**src/rtl/nandy_regfile_pkg.sv**
```systemverilog
// Shared types and helpers for the stack-aware register file.
package nandy_regfile_pkg;

  // Controller states: IDLE accepts requests, the others finish two-cycle operations.
  typedef enum logic [1:0] {
    IDLE     = 2'd0,
    POP_WAIT = 2'd1,
    PAIR_HI  = 2'd2
  } state_e;

  // Winning request after arbitration, listed from highest to lowest priority.
  typedef enum logic [2:0] {
    REQ_NONE = 3'd0,
    REQ_POP  = 3'd1,
    REQ_PUSH = 3'd2,
    REQ_PAIR = 3'd3,
    REQ_WR   = 3'd4
  } req_e;

  // Register-select width for a register count.
  function automatic int aw_of(input int n);
    return (n <= 1) ? 1 : $clog2(n);
  endfunction

endpackage

```
**src/rtl/stack_regfile_ctrl.sv**
```systemverilog
// Request arbitration, push/pop/pair sequencing, memory strobes and sticky errors.
// Produces two register write ports: a stack-pointer update and a general
// write; the general write is applied last so it wins on a collision.
module stack_regfile_ctrl
  import nandy_regfile_pkg::*;
#(
  parameter int                WIDTH       = 8,
  parameter int                NREGS       = 4,
  parameter logic [WIDTH-1:0]  STACK_BASE  = '0,
  parameter logic [WIDTH-1:0]  STACK_LIMIT = WIDTH'(8'hF0),
  localparam int               AW          = aw_of(NREGS)
) (
  input  logic               clk,
  input  logic               nRST,
  input  logic               pop,
  input  logic               push,
  input  logic               pair_wr,
  input  logic               wr_en,
  input  logic [AW-1:0]      wa,
  input  logic [WIDTH-1:0]   wd,
  input  logic [WIDTH-1:0]   push_data,
  input  logic [2*WIDTH-1:0] pair_data,
  input  logic               err_clr,
  input  logic [WIDTH-1:0]   sp_val,
  input  logic [WIDTH-1:0]   mem_rdata,
  output logic [WIDTH-1:0]   mem_addr,
  output logic               mem_we,
  output logic               mem_re,
  output logic [WIDTH-1:0]   mem_wd,
  output logic               busy,
  output logic               ov_err,
  output logic               un_err,
  output logic               rf_we,
  output logic [AW-1:0]      rf_sel,
  output logic [WIDTH-1:0]   rf_wdat,
  output logic               sp_we,
  output logic [WIDTH-1:0]   sp_wdat
);

  localparam logic [WIDTH-1:0] ONE = WIDTH'(1);

  state_e           state_q, state_d;
  logic [AW-1:0]    wa_q, wa_d;
  logic [WIDTH-1:0] hi_q, hi_d;
  logic             ov_q, ov_d;
  logic             un_q, un_d;
  req_e             req;

  assign busy   = (state_q != IDLE);
  assign ov_err = ov_q;
  assign un_err = un_q;

  // Fixed-priority pick among simultaneous requests; losers are dropped.
  always_comb begin
    req = REQ_NONE;
    if (pop)          req = REQ_POP;
    else if (push)    req = REQ_PUSH;
    else if (pair_wr) req = REQ_PAIR;
    else if (wr_en)   req = REQ_WR;
  end

  // Next-state, memory strobes, register write controls and error flags.
  always_comb begin
    state_d  = state_q;
    wa_d     = wa_q;
    hi_d     = hi_q;
    ov_d     = ov_q & ~err_clr;
    un_d     = un_q & ~err_clr;
    mem_addr = '0;
    mem_we   = 1'b0;
    mem_re   = 1'b0;
    mem_wd   = '0;
    rf_we    = 1'b0;
    rf_sel   = '0;
    rf_wdat  = '0;
    sp_we    = 1'b0;
    sp_wdat  = '0;
    case (state_q)
      IDLE: begin
        case (req)
          REQ_POP: begin
            if (sp_val == STACK_BASE) begin
              un_d = 1'b1;
            end else begin
              mem_re   = 1'b1;
              mem_addr = sp_val;
              wa_d     = wa;
              state_d  = POP_WAIT;
            end
          end
          REQ_PUSH: begin
            if (sp_val == STACK_LIMIT) begin
              ov_d = 1'b1;
            end else begin
              mem_we   = 1'b1;
              mem_addr = sp_val - ONE;
              mem_wd   = push_data;
              sp_we    = 1'b1;
              sp_wdat  = sp_val - ONE;
            end
          end
          REQ_PAIR: begin
            rf_we   = 1'b1;
            rf_sel  = {wa[AW-1:1], 1'b0};
            rf_wdat = pair_data[WIDTH-1:0];
            hi_d    = pair_data[2*WIDTH-1:WIDTH];
            wa_d    = {wa[AW-1:1], 1'b1};
            state_d = PAIR_HI;
          end
          REQ_WR: begin
            rf_we   = 1'b1;
            rf_sel  = wa;
            rf_wdat = wd;
          end
          default: ;
        endcase
      end
      POP_WAIT: begin
        sp_we   = 1'b1;
        sp_wdat = sp_val + ONE;
        rf_we   = 1'b1;
        rf_sel  = wa_q;
        rf_wdat = mem_rdata;
        state_d = IDLE;
      end
      PAIR_HI: begin
        rf_we   = 1'b1;
        rf_sel  = wa_q;
        rf_wdat = hi_q;
        state_d = IDLE;
      end
      default: state_d = IDLE;
    endcase
  end

  // Control state with synchronous active-low reset.
  always_ff @(posedge clk) begin
    if (!nRST) begin
      state_q <= IDLE;
      ov_q    <= 1'b0;
      un_q    <= 1'b0;
    end else begin
      state_q <= state_d;
      ov_q    <= ov_d;
      un_q    <= un_d;
    end
  end

  // Latched destination and high half; only meaningful outside IDLE.
  always_ff @(posedge clk) begin
    wa_q <= wa_d;
    hi_q <= hi_d;
  end

endmodule

```
**src/rtl/stack_regfile.sv**
```systemverilog
// Register file with a hardware stack pointer, two combinational read ports,
// push/pop to a synchronous stack memory and a two-cycle pair write.
module stack_regfile
  import nandy_regfile_pkg::*;
#(
  parameter int                WIDTH       = 8,
  parameter int                NREGS       = 4,
  parameter int                SP_INDEX    = 1,
  parameter logic [WIDTH-1:0]  STACK_BASE  = '0,
  parameter logic [WIDTH-1:0]  STACK_LIMIT = WIDTH'(8'hF0),
  localparam int               AW          = aw_of(NREGS)
) (
  input  logic               clk,
  input  logic               nRST,
  input  logic [AW-1:0]      rsA,
  input  logic [AW-1:0]      rsB,
  output logic [WIDTH-1:0]   A,
  output logic [WIDTH-1:0]   B,
  input  logic               wr_en,
  input  logic [AW-1:0]      wa,
  input  logic [WIDTH-1:0]   wd,
  input  logic               push,
  input  logic [WIDTH-1:0]   push_data,
  input  logic               pop,
  input  logic               pair_wr,
  input  logic [2*WIDTH-1:0] pair_data,
  input  logic               err_clr,
  output logic [WIDTH-1:0]   mem_addr,
  output logic               mem_we,
  output logic               mem_re,
  output logic [WIDTH-1:0]   mem_wd,
  input  logic [WIDTH-1:0]   mem_rdata,
  output logic               busy,
  output logic [WIDTH-1:0]   sp,
  output logic               ov_err,
  output logic               un_err
);

  logic [WIDTH-1:0] regs_q [NREGS];
  logic [WIDTH-1:0] regs_d [NREGS];
  logic             rf_we;
  logic [AW-1:0]    rf_sel;
  logic [WIDTH-1:0] rf_wdat;
  logic             sp_we;
  logic [WIDTH-1:0] sp_wdat;

  assign A  = regs_q[rsA];
  assign B  = regs_q[rsB];
  assign sp = regs_q[SP_INDEX];

  stack_regfile_ctrl #(
    .WIDTH       (WIDTH),
    .NREGS       (NREGS),
    .STACK_BASE  (STACK_BASE),
    .STACK_LIMIT (STACK_LIMIT)
  ) u_ctrl (
    .clk       (clk),
    .nRST      (nRST),
    .pop       (pop),
    .push      (push),
    .pair_wr   (pair_wr),
    .wr_en     (wr_en),
    .wa        (wa),
    .wd        (wd),
    .push_data (push_data),
    .pair_data (pair_data),
    .err_clr   (err_clr),
    .sp_val    (regs_q[SP_INDEX]),
    .mem_rdata (mem_rdata),
    .mem_addr  (mem_addr),
    .mem_we    (mem_we),
    .mem_re    (mem_re),
    .mem_wd    (mem_wd),
    .busy      (busy),
    .ov_err    (ov_err),
    .un_err    (un_err),
    .rf_we     (rf_we),
    .rf_sel    (rf_sel),
    .rf_wdat   (rf_wdat),
    .sp_we     (sp_we),
    .sp_wdat   (sp_wdat)
  );

  // Merge SP update then general write, so a popped value landing in SP wins.
  always_comb begin
    for (int i = 0; i < NREGS; i++) regs_d[i] = regs_q[i];
    if (sp_we) regs_d[SP_INDEX] = sp_wdat;
    if (rf_we) regs_d[rf_sel] = rf_wdat;
  end

  // Register array; reset clears everything and empties the stack.
  always_ff @(posedge clk) begin
    if (!nRST) begin
      for (int i = 0; i < NREGS; i++) begin
        regs_q[i] <= (i == SP_INDEX) ? STACK_BASE : '0;
      end
    end else begin
      for (int i = 0; i < NREGS; i++) regs_q[i] <= regs_d[i];
    end
  end

endmodule
```
**config.mk**
```make
export PLATFORM = asap7
export DESIGN_NAME = stack_regfile
export DESIGN_NICKNAME = d
export VERILOG_FILES = /design/src/rtl/nandy_regfile_pkg.sv /design/src/rtl/stack_regfile_ctrl.sv /design/src/rtl/stack_regfile.sv
export SDC_FILE = /design/constraint.sdc
export NUM_CORES = 1
export LEC_CHECK = 0
export BUFFER_PORTS_ARGS = -buffer_cell BUFx2_ASAP7_75t_R
export CORE_MARGIN = 2
export CORE_UTILIZATION = 30
export CORNER = BC
export CTS_CLUSTER_SIZE = 10
export DETAILED_ROUTE_END_ITERATION = 8
export GPL_ROUTABILITY_DRIVEN = 0
export PLACE_DENSITY = 0.51
export SYNTH_ARGS = -nofsm -noshare
export SYNTH_HDL_FRONTEND = slang
export SYNTH_SLANG_ARGS = --single-unit
export TNS_END_PERCENT = 5
```
**constraint.sdc**
```tcl
# times in ps, capacitances in fF
create_clock -name clk -period 319 [get_ports clk]
set_clock_uncertainty 20 [all_clocks]
set_input_delay 63.8 -clock clk [delete_from_list [all_inputs] [get_ports clk]]
set_output_delay 63.8 -clock clk [all_outputs]
set_load 2 [all_outputs]
```
# Word-level counts from Yosys, hierarchy flattened
# Memory sizes are Yosys's and may differ from the RTL's.
# Index checks and enable logic that the tools add are counted.
# totals
memories	1
wordCells	84
input_bits	53
mem_bits_rw	32
output_inout_bits	45
reg_bits	14
# op_classes
add_sub_neg	2
order_cmp	2
n_bitwise	8
n_mux	47
reduce_logical	11
eq_ne	8
# memory_table
name	words	word_bits	rd	rd_ports_with_merged_regs	write_ports	line	text
regs_q	4	8	6	0	4	stack_regfile.sv:39	logic [WIDTH-1:0] regs_q [NREGS];
# op_table
op	count
two-way mux 8 bit	13
one-hot mux 8 bit (2 select lines)	3
bitwise mux 32 bit	1
two-way mux 32 bit	1
one-hot mux 8 bit (3 select lines)	1
demux 8 bit (select 2 bit)	1
one-hot mux 2 bit (2 select lines)	4
two-way mux 1 bit	15
two-way mux 3 bit	4
adder 8 x 1 -> 8 bit (second input constant)	1
equality test 8 bit (second input constant)	1
zero test 8 bit	1
subtractor 8 x 1 -> 8 bit (second input constant)	1
equality test 3 x 2 -> 1 bit (second input constant)	2
AND reduction 2 bit	3
two-way mux 2 bit	2
bitwise OR 1 bit	4
one-hot mux 1 bit (2 select lines)	2
nonzero test 2 bit	2
OR reduction 2 bit	2
equality test 3 x 1 -> 1 bit (second input constant)	1
equality test 3 bit (second input constant)	1
>= comparator 3 bit (second input constant)	1
< comparator 3 x 1 -> 1 bit (second input constant)	1
other kinds (9)	10

# Logic depth before layout (Yosys ltp)
# Gate-level depths: netlist of run 1.
# logic_depth
depth_word	15
depth_mapped	10
ltp_nobuf	7

# Modules after synthesis
# A second synthesis of run 1 with hierarchy kept.
# unflattened
cells_unflattened	443
area_unflattened_um2	49.995
# modules_own_cells
mod	seq_area_each_um2	n_inst	cells_per_inst	area_each_um2
stack_regfile	9.331	1	245	28.664
stack_regfile_ctrl	4.082	1	198	21.331

# Least setup slack after synthesis of run 1
# No wires, ideal clock.
# synth_timing
path_kind	flip-flop to output port
start	memory regs_q[1][7]
end	output port mem_addr[0]
path_slack_ps	28.4
arrival_ps	206.8
required_ps	235.2
path_buffers	3
path_stages_with_launch	9
cell_sequence	DFFHQNx1 > BUFx6f > OR4x1 > OR5x1 > BUFx6f > BUFx2 > AND4x1 > AO21x1 > AND2x2
# synth_rtl
item	line	text
from (decl)	stack_regfile.sv:39	
to (decl)	stack_regfile.sv:28	output logic [WIDTH-1:0] mem_addr,

==> summary.md, run 1 <==
| Metric | Value |
|---|---|
| M2 wire length | `511 um` |
| Sequential share of the synthesized area | `28.5%` |
| Pint | `0.000777 W` |
| Leakage | `38.2 nW` |
| Worst path top cell family by delay | `simple AND/OR/NAND/NOR gates` |
| Worst path most repeated cell | `BUFx3` |
| Starting Density | `31.2%` |
| Setup WS pre-CTS | `26.6 ps` |
| Reg2reg setup slack | `59 ps` |
| Die Wd | `16.5 um` |
| Comb power frac | `61.3%` |
| Clock Path Buffers | `2` |
| Final Hold Fails | `0` |
| Synth cell types | `31` |
| Initial DRC count | `73` |
| Cell Pwr Density | `22400 nW/um2` |
| Critical path buffer and inverter count | `2` |
| Die height | `16.5 um` |
| Prevailing post-synth register cell | `DFFHQNx1` |
| Max cap viols | `0` |
| Commonest non-fill, non-tap cells in the layout | `BUFx2 (94), AO21x1 (78), OA211x2 (50)` |
| Crit path time final | `319 ps` |
| Post-synthesis compound-gate area fraction | `36.8%` |
| Xor and xnor fraction of the mapped netlist area | `2.39%` |
| Worst endpoint data arrival time | `236 ps` |
| Clk Latency, worst-skew pair | `46 ps` |
| # rows | `45` |
| Vias per std cell | `6.96` |
| Hold WS | `8.43 ps` |
| DR DRC count | `0` |
| # fillers | `802` |
| Avg Cell Area, Syn | `0.116 um2` |
| Clock group share of total power | `9.8%` |
| Area Growth Syn to Fin | `21.6%` |
| Failing checks | `setup timing` |
| Area share of fa/ha/maj cells after synthesis | `0%` |
| FMAX | `3130 MHz` |
| CORE AREA | `151 um2` |
| Final WS setup | `-0.352 ps` |
| Worst Tran Pin Value | `98.3 ps` |
| Simple-gate share of the synthesized area | `21.8%` |
| Share of cells above drive strength 1 | `44.8%` |
| RSZ-0062 raised after global routing | `true` |
| Final nets | `559` |
| Clock-pin slew on the worst setup and hold paths | `22 ps` |
| CP required | `235 ps` |
| M4 routed wirelength | `168 um` |
| CP Cell Sequence | `BUFx3, AND4x2, AND4x1, XNOR2x2, AO32x1, BUFx3` |
| Fin crit share | `100%` |
| Setup Crit Path Kind | `reg -> out` |
| #FFs+latches synth | `46` |
| Switch Pwr | `0.000504 W` |
| CP max-delay cell | `DFFHQNx1` |
| Flop pwr share | `28.9%` |
| Post-Synthesis Net Count | `460` |
| Synthesized area | `47.0 um2` |
| Headroom to the max-slew limit | `69.3%` |
| M3 routed WL | `630 um` |
| Total power draw | `0.00128 W` |
| Synth async-reset ratio | `0%` |
| Outcome | `complete, but fails checks` |
| DR top layer | `M5` |
| CTS tree | `done` |
| WL/cell | `2.30 um` |
| GR Overflow Total | `0` |
| WHS Path Cells | `2` |
| Hpwl dp | `1.08 mm` |
| Largest family of logic cells by synthesized area | `compound AO/OA/AOI/OAI gates` |
| Commonest non-fill, non-tap cell in the layout | `BUFx2` |
| Worst hold path class | `in -> reg` |
| Post-DRT Antenna Nets | `0` |
| Worst vdd ir | `4170 uV` |
| DR vias | `4155` |
| Vias in the first global route | `3814` |
| H-tree depth | `2` |
| First-pass GRT wire length | `2.08 mm` |
| IO buf count | `97` |
| DRT Wirelength | `1.38 mm` |
| Root buf cell | `BUFx4` |
| First-pass DRT Iterations | `4` |
| Critical Path Max Stage Delay | `45 ps` |
| Type of origin of the critical path | `flip-flop` |
| CTS buffer count | `5` |
| Core Util, Final | `37.9%` |
| FF-to-FF path depth | `6` |
| CTS sink count | `46` |
| Largest net degree at the start of global routing | `37` |
| Die footprint | `273 um2` |
| Fin. max-slew vios | `0` |
| All-Layer GR Usage | `6.18%` |
| Worst path depth | `6` |
| Synthesized netlist cell count | `407` |
| # IOs | `98` |
| Ys Warns | `1` |
| Number of diodes | `0` |
| Sw frac | `39.3%` |
| CP Capture Type | `output pin` |
| Max FO, Critical Path | `6` |
| Endpoints failing setup | `1` |
| Final setup TNS | `-0.352 ps` |
## layer usage
layer / vias to the layer above / global-route usage, %
M7: - / 0
M6: 0 / 0
M5: 0 / 1.89
M4: 61 / 3.77
M3: 262 / 11.8
M2: 2188 / 12.7
M1: 1644 / -
## cell usage after synthesis (7+ instances only)
library cell,n,area [um2]
AND2x2,10,0.875
AND3x1,17,1.49
AO21x1,78,6.82
AO222x2,8,1.40
BUFx2,23,1.68
BUFx6f,7,1.02
DFFHQNx1,46,13.4
INVx1,45,1.97
NAND2x1,32,2.80
NOR2x1,32,2.80
OA211x2,50,5.83
OA21x2,7,0.714
## repair_timing
action,in CTS,in global routing
setup buffers,6,1
gates cloned,0,0
endpoints found under the setup margin,10,6
pin swaps,2,2
hold buffers,0,0
gates resized for setup,8,1
## flip-flops by register name (all words and copies together) (netlist names)
name and flops:
u_ctrl.ov_err 1, u_ctrl.un_err 1, u_ctrl.hi_q 8, u_ctrl.state_q 2, regs_q 32, u_ctrl.wa_q 2
## cell families (layout without fill, tap and decap cells)
kind of cell / count (synthesis) / after routing
buf+inv: 78 / 178
xor+xnor: 7 / 7
simple gates: 113 / 113
compound gates: 163 / 163
flops: 46 / 46
## final cells by class
type	instances	area [um2]	share of cell area, %
multi-input combinational	283	28.7	50.2
inverter	47	2.14	3.75
clock buffer	5	0.510	0.892
sequential	46	13.5	23.5
timing repair buffer	123	9.51	16.6
clock inverter	3	0.248	0.433
tap	90	2.62	4.59
## metrics by stage
| step | cells | area, um2 |
|---|---|---|
| finish | 597 | 57.2 |
| CTS | 596 | 57.1 |
| global placement | 582 | 55.7 |
| global route | 597 | 57.2 |
| detailed placement | 582 | 55.7 |
| floorplan | 407 | 47.0 |
## worst paths after layout
kind                           from             end
setup reg to reg  u_ctrl.state_q[0]    regs_q[2][5]
hold / removal         pair_data[8]  u_ctrl.hi_q[0]
hold reg to reg      u_ctrl.wa_q[0]  u_ctrl.wa_q[0]
setup / recovery       regs_q[1][1]     mem_addr[7]
## power by group through the flow
stage / Sequential, W / Clock [W] / Combinational, W
2_1_floorplan: 0.000365 / 0 / 0.000627
3_3_place_gp: 0.000380 / 0 / 0.000763
3_5_place_dp: 0.000380 / 0 / 0.000763
4_1_cts: 0.000370 / 0.000127 / 0.000789
5_1_grt: 0.000374 / 0.000134 / 0.000823
6_report: 0.000370 / 0.000126 / 0.000786
Power figures use the tool's default switching activity.
==> run 2: changes to the inputs <==
==> constraint.sdc (replaced) <==
# times in ps, capacitances in fF
create_clock -name clk -period 300 [get_ports clk]
set_clock_uncertainty 20 [all_clocks]
set_input_delay 60 -clock clk [delete_from_list [all_inputs] [get_ports clk]]
set_output_delay 60 -clock clk [all_outputs]
set_load 2 [all_outputs]
==> run 2 against run 1 <==
The run still ends with setup timing unresolved. Final cell count rose by 0.67%. Wire length unchanged. Clock-buffer cell count grew 2. Critical path depth rose by 1. Core utilization rose by 0.91 points. Worst setup slack got worse by 12 ps. Critical path type unchanged.
==> summary.md, run 2 (synthesis results as in run 1) <==
| Metric | Value |
|---|---|
| Max cap viols | `0 (unchanged)` |
| DR vias | `4202 (+1.1%)` |
| Sw frac | `37.8% (-1.5 points)` |
| CTS sink count | `46 (unchanged)` |
| DRT Wirelength | `1.38 mm (unchanged)` |
| RR Endpoint | `regs_q[1][6]` |
| Top Registers | `regs_q: 32 flops, u_ctrl.hi_q: 8 flops` |
| Reg2reg setup slack | `38 ps (-21 ps)` |
| Initial DRC count | `93 (+27%)` |
| Flop pwr share | `27.2% (-1.7 points)` |
| Setup WS pre-CTS | `15.6 ps (-11.0 ps)` |
| Worst endpoint data arrival time | `232 ps (-3 ps)` |
| Hold EP | `u_ctrl.hi_q[0]` |
| Register area | `13.4 um2 (-0.22%)` |
| Die Wd | `16.5 um (unchanged)` |
| Clock group share of total power | `12.0% (+2.2 points)` |
| M4 routed wirelength | `163 um (-3.0%)` |
| Commonest non-fill, non-tap cell in the layout | `BUFx2` |
| All-Layer GR Usage | `6.07% (-0.11 points)` |
| Worst hold path class | `in -> reg` |
| Worst vdd ir | `4540 uV (+9.0%)` |
| Root buf cell | `BUFx4` |
| Die footprint | `273 um2 (unchanged)` |
| Vias in the first global route | `3850 (+0.94%)` |
| Hold WS | `5.50 ps (-2.93 ps)` |
| Total power draw | `0.00143 W (+12%)` |
| Clock Path Buffers | `2 (unchanged)` |
| CTS tree | `done` |
| Hold wc startpoint | `pair_data[8]` |
| GR Overflow Total | `0 (unchanged)` |
| CP Capture Type | `output pin` |
| Comb power frac | `60.8% (-0.5 points)` |
| CTS buffer count | `5 (unchanged)` |
| Final Hold Fails | `0 (unchanged)` |
| Share of cells above drive strength 1 | `45.8% (+1.0 points)` |
| Fin. max-slew vios | `0 (unchanged)` |
| # fillers | `785 (-2.1%)` |
| Commonest non-fill, non-tap cells in the layout | `BUFx2 (91), AO21x1 (78), OA211x2 (50)` |
| WL/cell | `2.29 um (-0.67%)` |
| # IOs | `98 (unchanged)` |
| Placed cell areas | `56.0 um2 (+0.58%)` |
| Critical Path Max Stage Delay | `40 ps (-5 ps)` |
| Vias per std cell | `6.99 (+0.46%)` |
| Area of the multi-input gates | `29.1 um2 (+1.2%)` |
| Starting Density | `31.2% (unchanged)` |
| Crit path time final | `312 ps` |
| Worst Tran Pin Value | `88.2 ps (-10.1 ps)` |
| Core Util, Final | `38.8% (+0.91 points)` |
| Most flop-heavy register | `regs_q` |
| CP required | `220 ps (-15 ps)` |
| FMAX | `3200 MHz` |
| DR DRC count | `0 (unchanged)` |
| Fin crit share | `104%` |
| FF-to-FF path depth | `9 (+3)` |
| CP Cell Sequence | `OR4x1, OR5x1, NAND2x2, INVx5, AO21x1, AO32x1, BUFx3` |
| H-tree depth | `2 (unchanged)` |
| Finished Cell Area | `58.6 um2 (+2.4%)` |
| Hpwl dp | `1.09 mm (+1.4%)` |
| Failing checks | `setup timing` |
| Number of diodes | `0 (unchanged)` |
| Leakage | `39.9 nW (+4.4%)` |
| Clock-pin slew on the worst setup and hold paths | `21 ps (-2 ps)` |
| Area Growth Syn to Fin | `24.6%` |
| FF-to-FF Start | `regs_q[1][0]` |
| Max FO, Critical Path | `6 (unchanged)` |
| IO buf count | `97 (unchanged)` |
| Outcome | `complete, but fails checks` |
| Largest net degree at the start of global routing | `37 (unchanged)` |
| Largest register FFs | `32 (unchanged)` |
| CP max-delay cell | `DFFHQNx1` |
| Type of origin of the critical path | `flip-flop` |
| M3 routed WL | `641 um (+1.7%)` |
| Pint | `0.000892 W (+15%)` |
| Clk Latency, worst-skew pair | `45 ps (about the same)` |
| Final nets | `563 (+0.72%)` |
| DR top layer | `M5` |
| # rows | `45 (unchanged)` |
| Headroom to the max-slew limit | `72.4% (+3.1 points)` |
| Switch Pwr | `0.000541 W (+7.4%)` |
| Die height | `16.5 um (unchanged)` |
| Setup Crit Path Kind | `reg -> out` |
| Cell Pwr Density | `24500 nW/um2 (+9.2%)` |
| First-pass DRT Iterations | `4 (unchanged)` |
| RSZ-0062 raised after global routing | `true` |
| WHS Path Cells | `2 (unchanged)` |
| Endpoints failing setup | `5 (+4)` |
| First-pass GRT wire length | `2.06 mm (-1.2%)` |
| CORE AREA | `151 um2 (unchanged)` |
| M2 wire length | `511 um (unchanged)` |
| Post-DRT Antenna Nets | `0 (unchanged)` |
| Final WS setup | `-12.1 ps (-11.7 ps)` |
==> run 2: changes by cell type in the layout (fill, tap and decap cells not counted), sizes merged <==
cell	change
BUF	+6
INV	-2
==> run 2: per-stage QoR <==
step | std cells | TNS, ps
after detailed placement | 585 | 0
after global routing | 601 | -133
after CTS | 601 | -45.0
final | 601 | -37.3
after floorplan | 407 | 0
after global placement | 585 | 0
==> run 2: repair_timing <==
action | in CTS | in global routing
resized for setup | 19 | 3
hold buffers | 0 | 0
setup buffers | 8 | 0
setup endpoints to repair | 17 | 17
hold endpoints to repair | 0 | 0
pin swaps | 5 | 0
==> run 2: layout make-up <==
type / instances / area share [%]
repair buffers: 127 / 17.4
flip-flops and latches: 46 / 22.9
multi-input cells: 283 / 49.6
clock buffers: 7 / 1.74
inverters: 47 / 3.68
clock inverters: 1 / 0.124
well taps: 90 / 4.48
==> run 2: how the worst max path moves through the flow <==
stage,slack (ps),from,end
after floorplan,13,regs_q[1][7],mem_addr[0]
after global placement,16,regs_q[1][7],mem_addr[0]
after detailed placement,16,pop,regs_q[2][1]
after CTS,-13,regs_q[1][7],mem_addr[1]
after global routing,-21,regs_q[1][5],mem_addr[1]
final,-12,regs_q[1][7],mem_addr[1]
==> run 2: metal layers <==
layer  GRT usage [%]  vias up
M1                 -     1652
M2              12.9     2212
M3              11.7      275
M4              3.35       63
M5              1.66        0
M6                 0        0
M7                 0        -
==> run 2: worst max-delay path: cells and delay by family, from the launching register on <==
kind	cells	cell delay, ps
AND/OR/NAND/NOR	3	88
flip-flops	1	40
AO/OA/AOI/OAI	2	36
buffers and inverters	2	22
==> run 2: power by group through the flow <==
stage	Combinational [W]	Clock (W)	Sequential [W]
global route	0.000910	0.000182	0.000393
global placement	0.000823	0	0.000400
floorplan	0.000667	0	0.000389
CTS	0.000863	0.000175	0.000390
finish	0.000871	0.000172	0.000389
detailed placement	0.000824	0	0.000401
==> run 3: changes to the inputs <==
--- a/config.mk
+++ b/config.mk
@@ -12,8 +12,11 @@
 export CTS_CLUSTER_SIZE = 10
 export DETAILED_ROUTE_END_ITERATION = 8
 export GPL_ROUTABILITY_DRIVEN = 0
-export PLACE_DENSITY = 0.51
+export PLACE_DENSITY = 0.5
+export SETUP_SLACK_MARGIN = 5.0
 export SYNTH_ARGS = -nofsm -noshare
 export SYNTH_HDL_FRONTEND = slang
+export SYNTH_HIERARCHICAL = 1
+export SYNTH_MINIMUM_KEEP_SIZE = 0
 export SYNTH_SLANG_ARGS = --single-unit
 export TNS_END_PERCENT = 5
==> run 3 against run 2 <==
The flow still finishes with violations (setup timing). Core utilization decreased by 1.9 points. Area after synthesis increased by 6.3%. Wire length increased by 2.8%. Combinational power decreased by 32%. Largest power group unchanged. Sequential power decreased by 11%. Register-to-register slack got worse by 2 ps. Flip-flop and latch count unchanged. Die area increased by 4.8%. Final area increased by 2.9%. Global-route usage decreased by 0.19 points. Critical endpoint is now mem_addr[6]. First-iteration DRC count increased by 78%. Largest cell class unchanged.
==> summary.md, run 3 <==
| Metric | Value |
|---|---|
| Outcome | `complete, but fails checks` |
| Failing checks | `setup timing` |
| Clk Latency, worst-skew pair | `44 ps (-2 ps)` |
| Commonest non-fill, non-tap cells in the layout | `BUFx2 (96), AO21x1 (68), INVx1 (57)` |
| Area Growth Syn to Fin | `20.5%` |
| Critical path origin | `regs_q[1][1]` |
| Die height | `16.9 um (+2.3%)` |
| Number of diodes | `0 (unchanged)` |
| Leakage | `41.1 nW (+2.9%)` |
| H-tree depth | `2 (unchanged)` |
| Vias in the first global route | `4061 (+5.5%)` |
| Vias per std cell | `6.93 (-0.94%)` |
| # IOs | `98 (unchanged)` |
| Largest family of logic cells by synthesized area | `compound AO/OA/AOI/OAI gates` |
| WL/cell | `2.23 um (-2.4%)` |
| Clock Path Buffers | `2 (unchanged)` |
| CTS sink count | `46 (unchanged)` |
| #FFs+latches synth | `46 (unchanged)` |
| Share of cells above drive strength 1 | `43.8% (-2.0 points)` |
| Placed cells | `621 (+6.2%)` |
| Synth async-reset ratio | `0% (unchanged)` |
| Final WS setup | `-8.13 ps (+3.94 ps)` |
| Die Wd | `16.9 um (+2.3%)` |
| Synth cell types | `35 (+13%)` |
| Fin. max-slew vios | `0 (unchanged)` |
| Max FO, Critical Path | `3 (-3)` |
| RR Endpoint | `regs_q[1][6]` |
| First-pass GRT wire length | `2.17 mm (+5.6%)` |
| Type of origin of the critical path | `flip-flop` |
| DRT Wirelength | `1.41 mm (+2.8%)` |
| FF-to-FF Start | `u_ctrl/state_q[1]` |
| Crit path time final | `308 ps (-3.94 ps)` |
| DR vias | `4384 (+4.3%)` |
| Area leader, netlist | `DFFHQNx1` |
| Worst endpoint data arrival time | `228 ps (-4 ps)` |
| # rows | `47 (+4.4%)` |
| Post-DRT Antenna Nets | `0 (unchanged)` |
| Synthesized netlist cell count | `443 (+8.8%)` |
| Starting Density | `30.7% (-0.51 points)` |
| Largest net degree at the start of global routing | `37 (unchanged)` |
| Pint | `0.000694 W (-22%)` |
| Ys Warns | `33 (+32)` |
| Top Registers | `regs_q: 32 flops, u_ctrl/hi_q: 8 flops` |
| Commonest non-fill, non-tap cell in the layout | `BUFx2` |
| Worst vdd ir | `3560 uV (-22%)` |
| Max cap viols | `0 (unchanged)` |
| Switch Pwr | `0.000408 W (-25%)` |
| Critical path endpoint | `mem_addr[6]` |
| CORE AREA | `163 um2 (+8.1%)` |
| CP Capture Type | `output pin` |
| Endpoints failing setup | `6 (+1)` |
| First-pass DRT Iterations | `4 (unchanged)` |
| Prevailing post-synth register cell | `DFFHQNx1` |
| Synthesized area | `50.0 um2 (+6.3%)` |
| Top cells by instance count after synthesis | `AO21x1 (68), INVx1 (63), OA211x2 (49)` |
| Final Hold Fails | `0 (unchanged)` |
| Avg Cell Area, Syn | `0.113 um2 (-2.3%)` |
| Register area | `13.5 um2 (+0.33%)` |
| Fin crit share | `103% (-1.3 points)` |
| Sw frac | `37.0% (-0.76 points)` |
| Post-Layout Cell Count | `633 (+5.3%)` |
| Root buf cell | `BUFx4` |
| Clock-pin slew on the worst setup and hold paths | `20 ps (about the same)` |
| All-Layer GR Usage | `5.88% (-0.19 points)` |
| CP required | `220 ps (about the same)` |
| Largest register FFs | `32 (unchanged)` |
| Top post-synthesis cells by area | `DFFHQNx1 (27%), AO21x1 (12%), OA211x2 (11%), NOR2x1 (6.5%), INVx1 (5.5%)` |
| Flop pwr share | `31.4% (+4.2 points)` |
| CTS buffer count | `5 (unchanged)` |
| Worst hold path class | `in -> reg` |
| Xor and xnor fraction of the mapped netlist area | `0.642% (-1.7 points)` |
| Worst Tran Pin Value | `104 ps (+15.4 ps)` |
| Synth top area share | `26.8% (-1.7 points)` |
| Sequential share of the synthesized area | `26.8% (-1.7 points)` |
| Reg2reg setup slack | `36 ps (-2 ps)` |
| Final nets | `591 (+5.0%)` |
| Total power draw | `0.00110 W (-23%)` |
| Most flop-heavy register | `regs_q` |
| Post-Synthesis Net Count | `496 (+7.8%)` |
| Area share of fa/ha/maj cells after synthesis | `0% (unchanged)` |
| Headroom to the max-slew limit | `67.6% (-4.8 points)` |
| IO buf count | `97 (unchanged)` |
| Die footprint | `286 um2 (+4.8%)` |
| # fillers | `851 (+8.4%)` |
| GR Overflow Total | `0 (unchanged)` |
| Final setup TNS | `-26.2 ps (+11.0 ps)` |
| RSZ-0062 raised after global routing | `true` |
| Most frequent cell after synthesis | `AO21x1` |
| Cell Pwr Density | `18300 nW/um2 (-25%)` |
| Setup Crit Path Kind | `reg -> out` |
| FF-to-FF path depth | `7 (-2)` |
| Area of the multi-input gates | `30.4 um2 (+4.7%)` |
| Hpwl dp | `1.13 mm (+3.4%)` |
| Clock group share of total power | `14.9% (+2.9 points)` |
| Comb power frac | `53.7% (-7.1 points)` |
| Simple-gate share of the synthesized area | `26.0% (+4.1 points)` |
| DR DRC count | `0 (unchanged)` |
| CTS tree | `done` |
| Hold Buf Count CTS | `0 (unchanged)` |
| FMAX | `3250 MHz (+1.3%)` |
| Post-synthesis compound-gate area fraction | `34.2% (-2.6 points)` |
| Initial DRC count | `166 (+78%)` |
[run 3: cell types whose count changed in the layout (fill, tap and decap cells not counted), moves of 4 or more]
cell	delta
BUFx2	+5
NOR2x1	+5
XNOR2x2	-4
OR4x1	+12
INVx2	+7
NAND2x2	-4
OAI21x1	-4
AO221x1	+9
BUFx6f	-6
AO21x1	-10
INVx1	+13
[run 3: how the worst min path moves through the flow]
stage	startpoint	endpoint	slack [ps]	cells after the start
after detailed placement	u_ctrl/ov_err	u_ctrl/ov_err	28	2
after CTS	pair_data[9]	u_ctrl/hi_q[1]	7	2
after global routing	pair_data[13]	u_ctrl/hi_q[5]	5	2
after global placement	u_ctrl/ov_err	u_ctrl/ov_err	28	2
after floorplan	u_ctrl/ov_err	u_ctrl/ov_err	26	2
final	pair_data[8]	u_ctrl/hi_q[0]	7	2
[run 3: metal layers]
metal  wire length [um]  up-vias  track usage, %
M1                    -     1772               -
M2                  584     2296            13.4
M3                  615      259            10.5
M4                  167       57            3.33
M5                   46        0            1.46
M6                    0        0               0
M7                    0        -               0
[run 3: layout make-up]
cell class | instances | share of cell area (%)
multi-input combinational | 295 | 50.5
sequential | 46 | 22.4
timing repair buffer | 125 | 15.9
inverter | 65 | 4.91
tap | 94 | 4.55
clock buffer | 7 | 1.62
clock inverter | 1 | 0.121
[run 3: worst max-delay path: stages, from the launching register on]
cell and delay, ps:
DFFHQNx1 45, INVx2 10, OR4x2 35, OR3x4 33, AND3x1 14, OA21x2 17
AO21x1 16, BUFx3 14
[run 3: kinds of logic (layout without fill, tap and decap cells)]
family | count (synthesis) | in the layout
AO/OA/AOI/OAI | 157 | 157
AND/OR/NAND/NOR | 136 | 136
buffers and inverters | 102 | 198
flip-flops | 46 | 46
XOR/XNOR | 2 | 2
[run 3: power by group through the flow]
stage / registers, W / clock network [W] / logic, W
global placement: 0.000356 / 0 / 0.000576
finish: 0.000346 / 0.000165 / 0.000591
detailed placement: 0.000356 / 0 / 0.000578
CTS: 0.000346 / 0.000166 / 0.000593
floorplan: 0.000354 / 0 / 0.000468
global route: 0.000348 / 0.000173 / 0.000621
[run 3: what timing repair did]
item                       4_1_cts  5_1_grt
resized for setup               12        2
pin swaps                        5        2
setup endpoints to repair       17       17
setup buffers                    3        1
[run 3: per-stage QoR]
step | hold WS, ps | instance area (um2) | util (%) | setup slack [ps]
2_1_floorplan | 25.7 | 50.0 | - | 20.8
3_3_place_gp | 28.1 | 58.7 | 36.0 | 19.7
3_5_place_dp | 28.3 | 58.7 | 36.0 | 17.2
4_1_cts | 6.75 | 60.1 | 36.9 | -9.36
5_1_grt | 5.48 | 60.3 | 36.9 | -15.2
6_report | 7.24 | 60.3 | 36.9 | -8.13
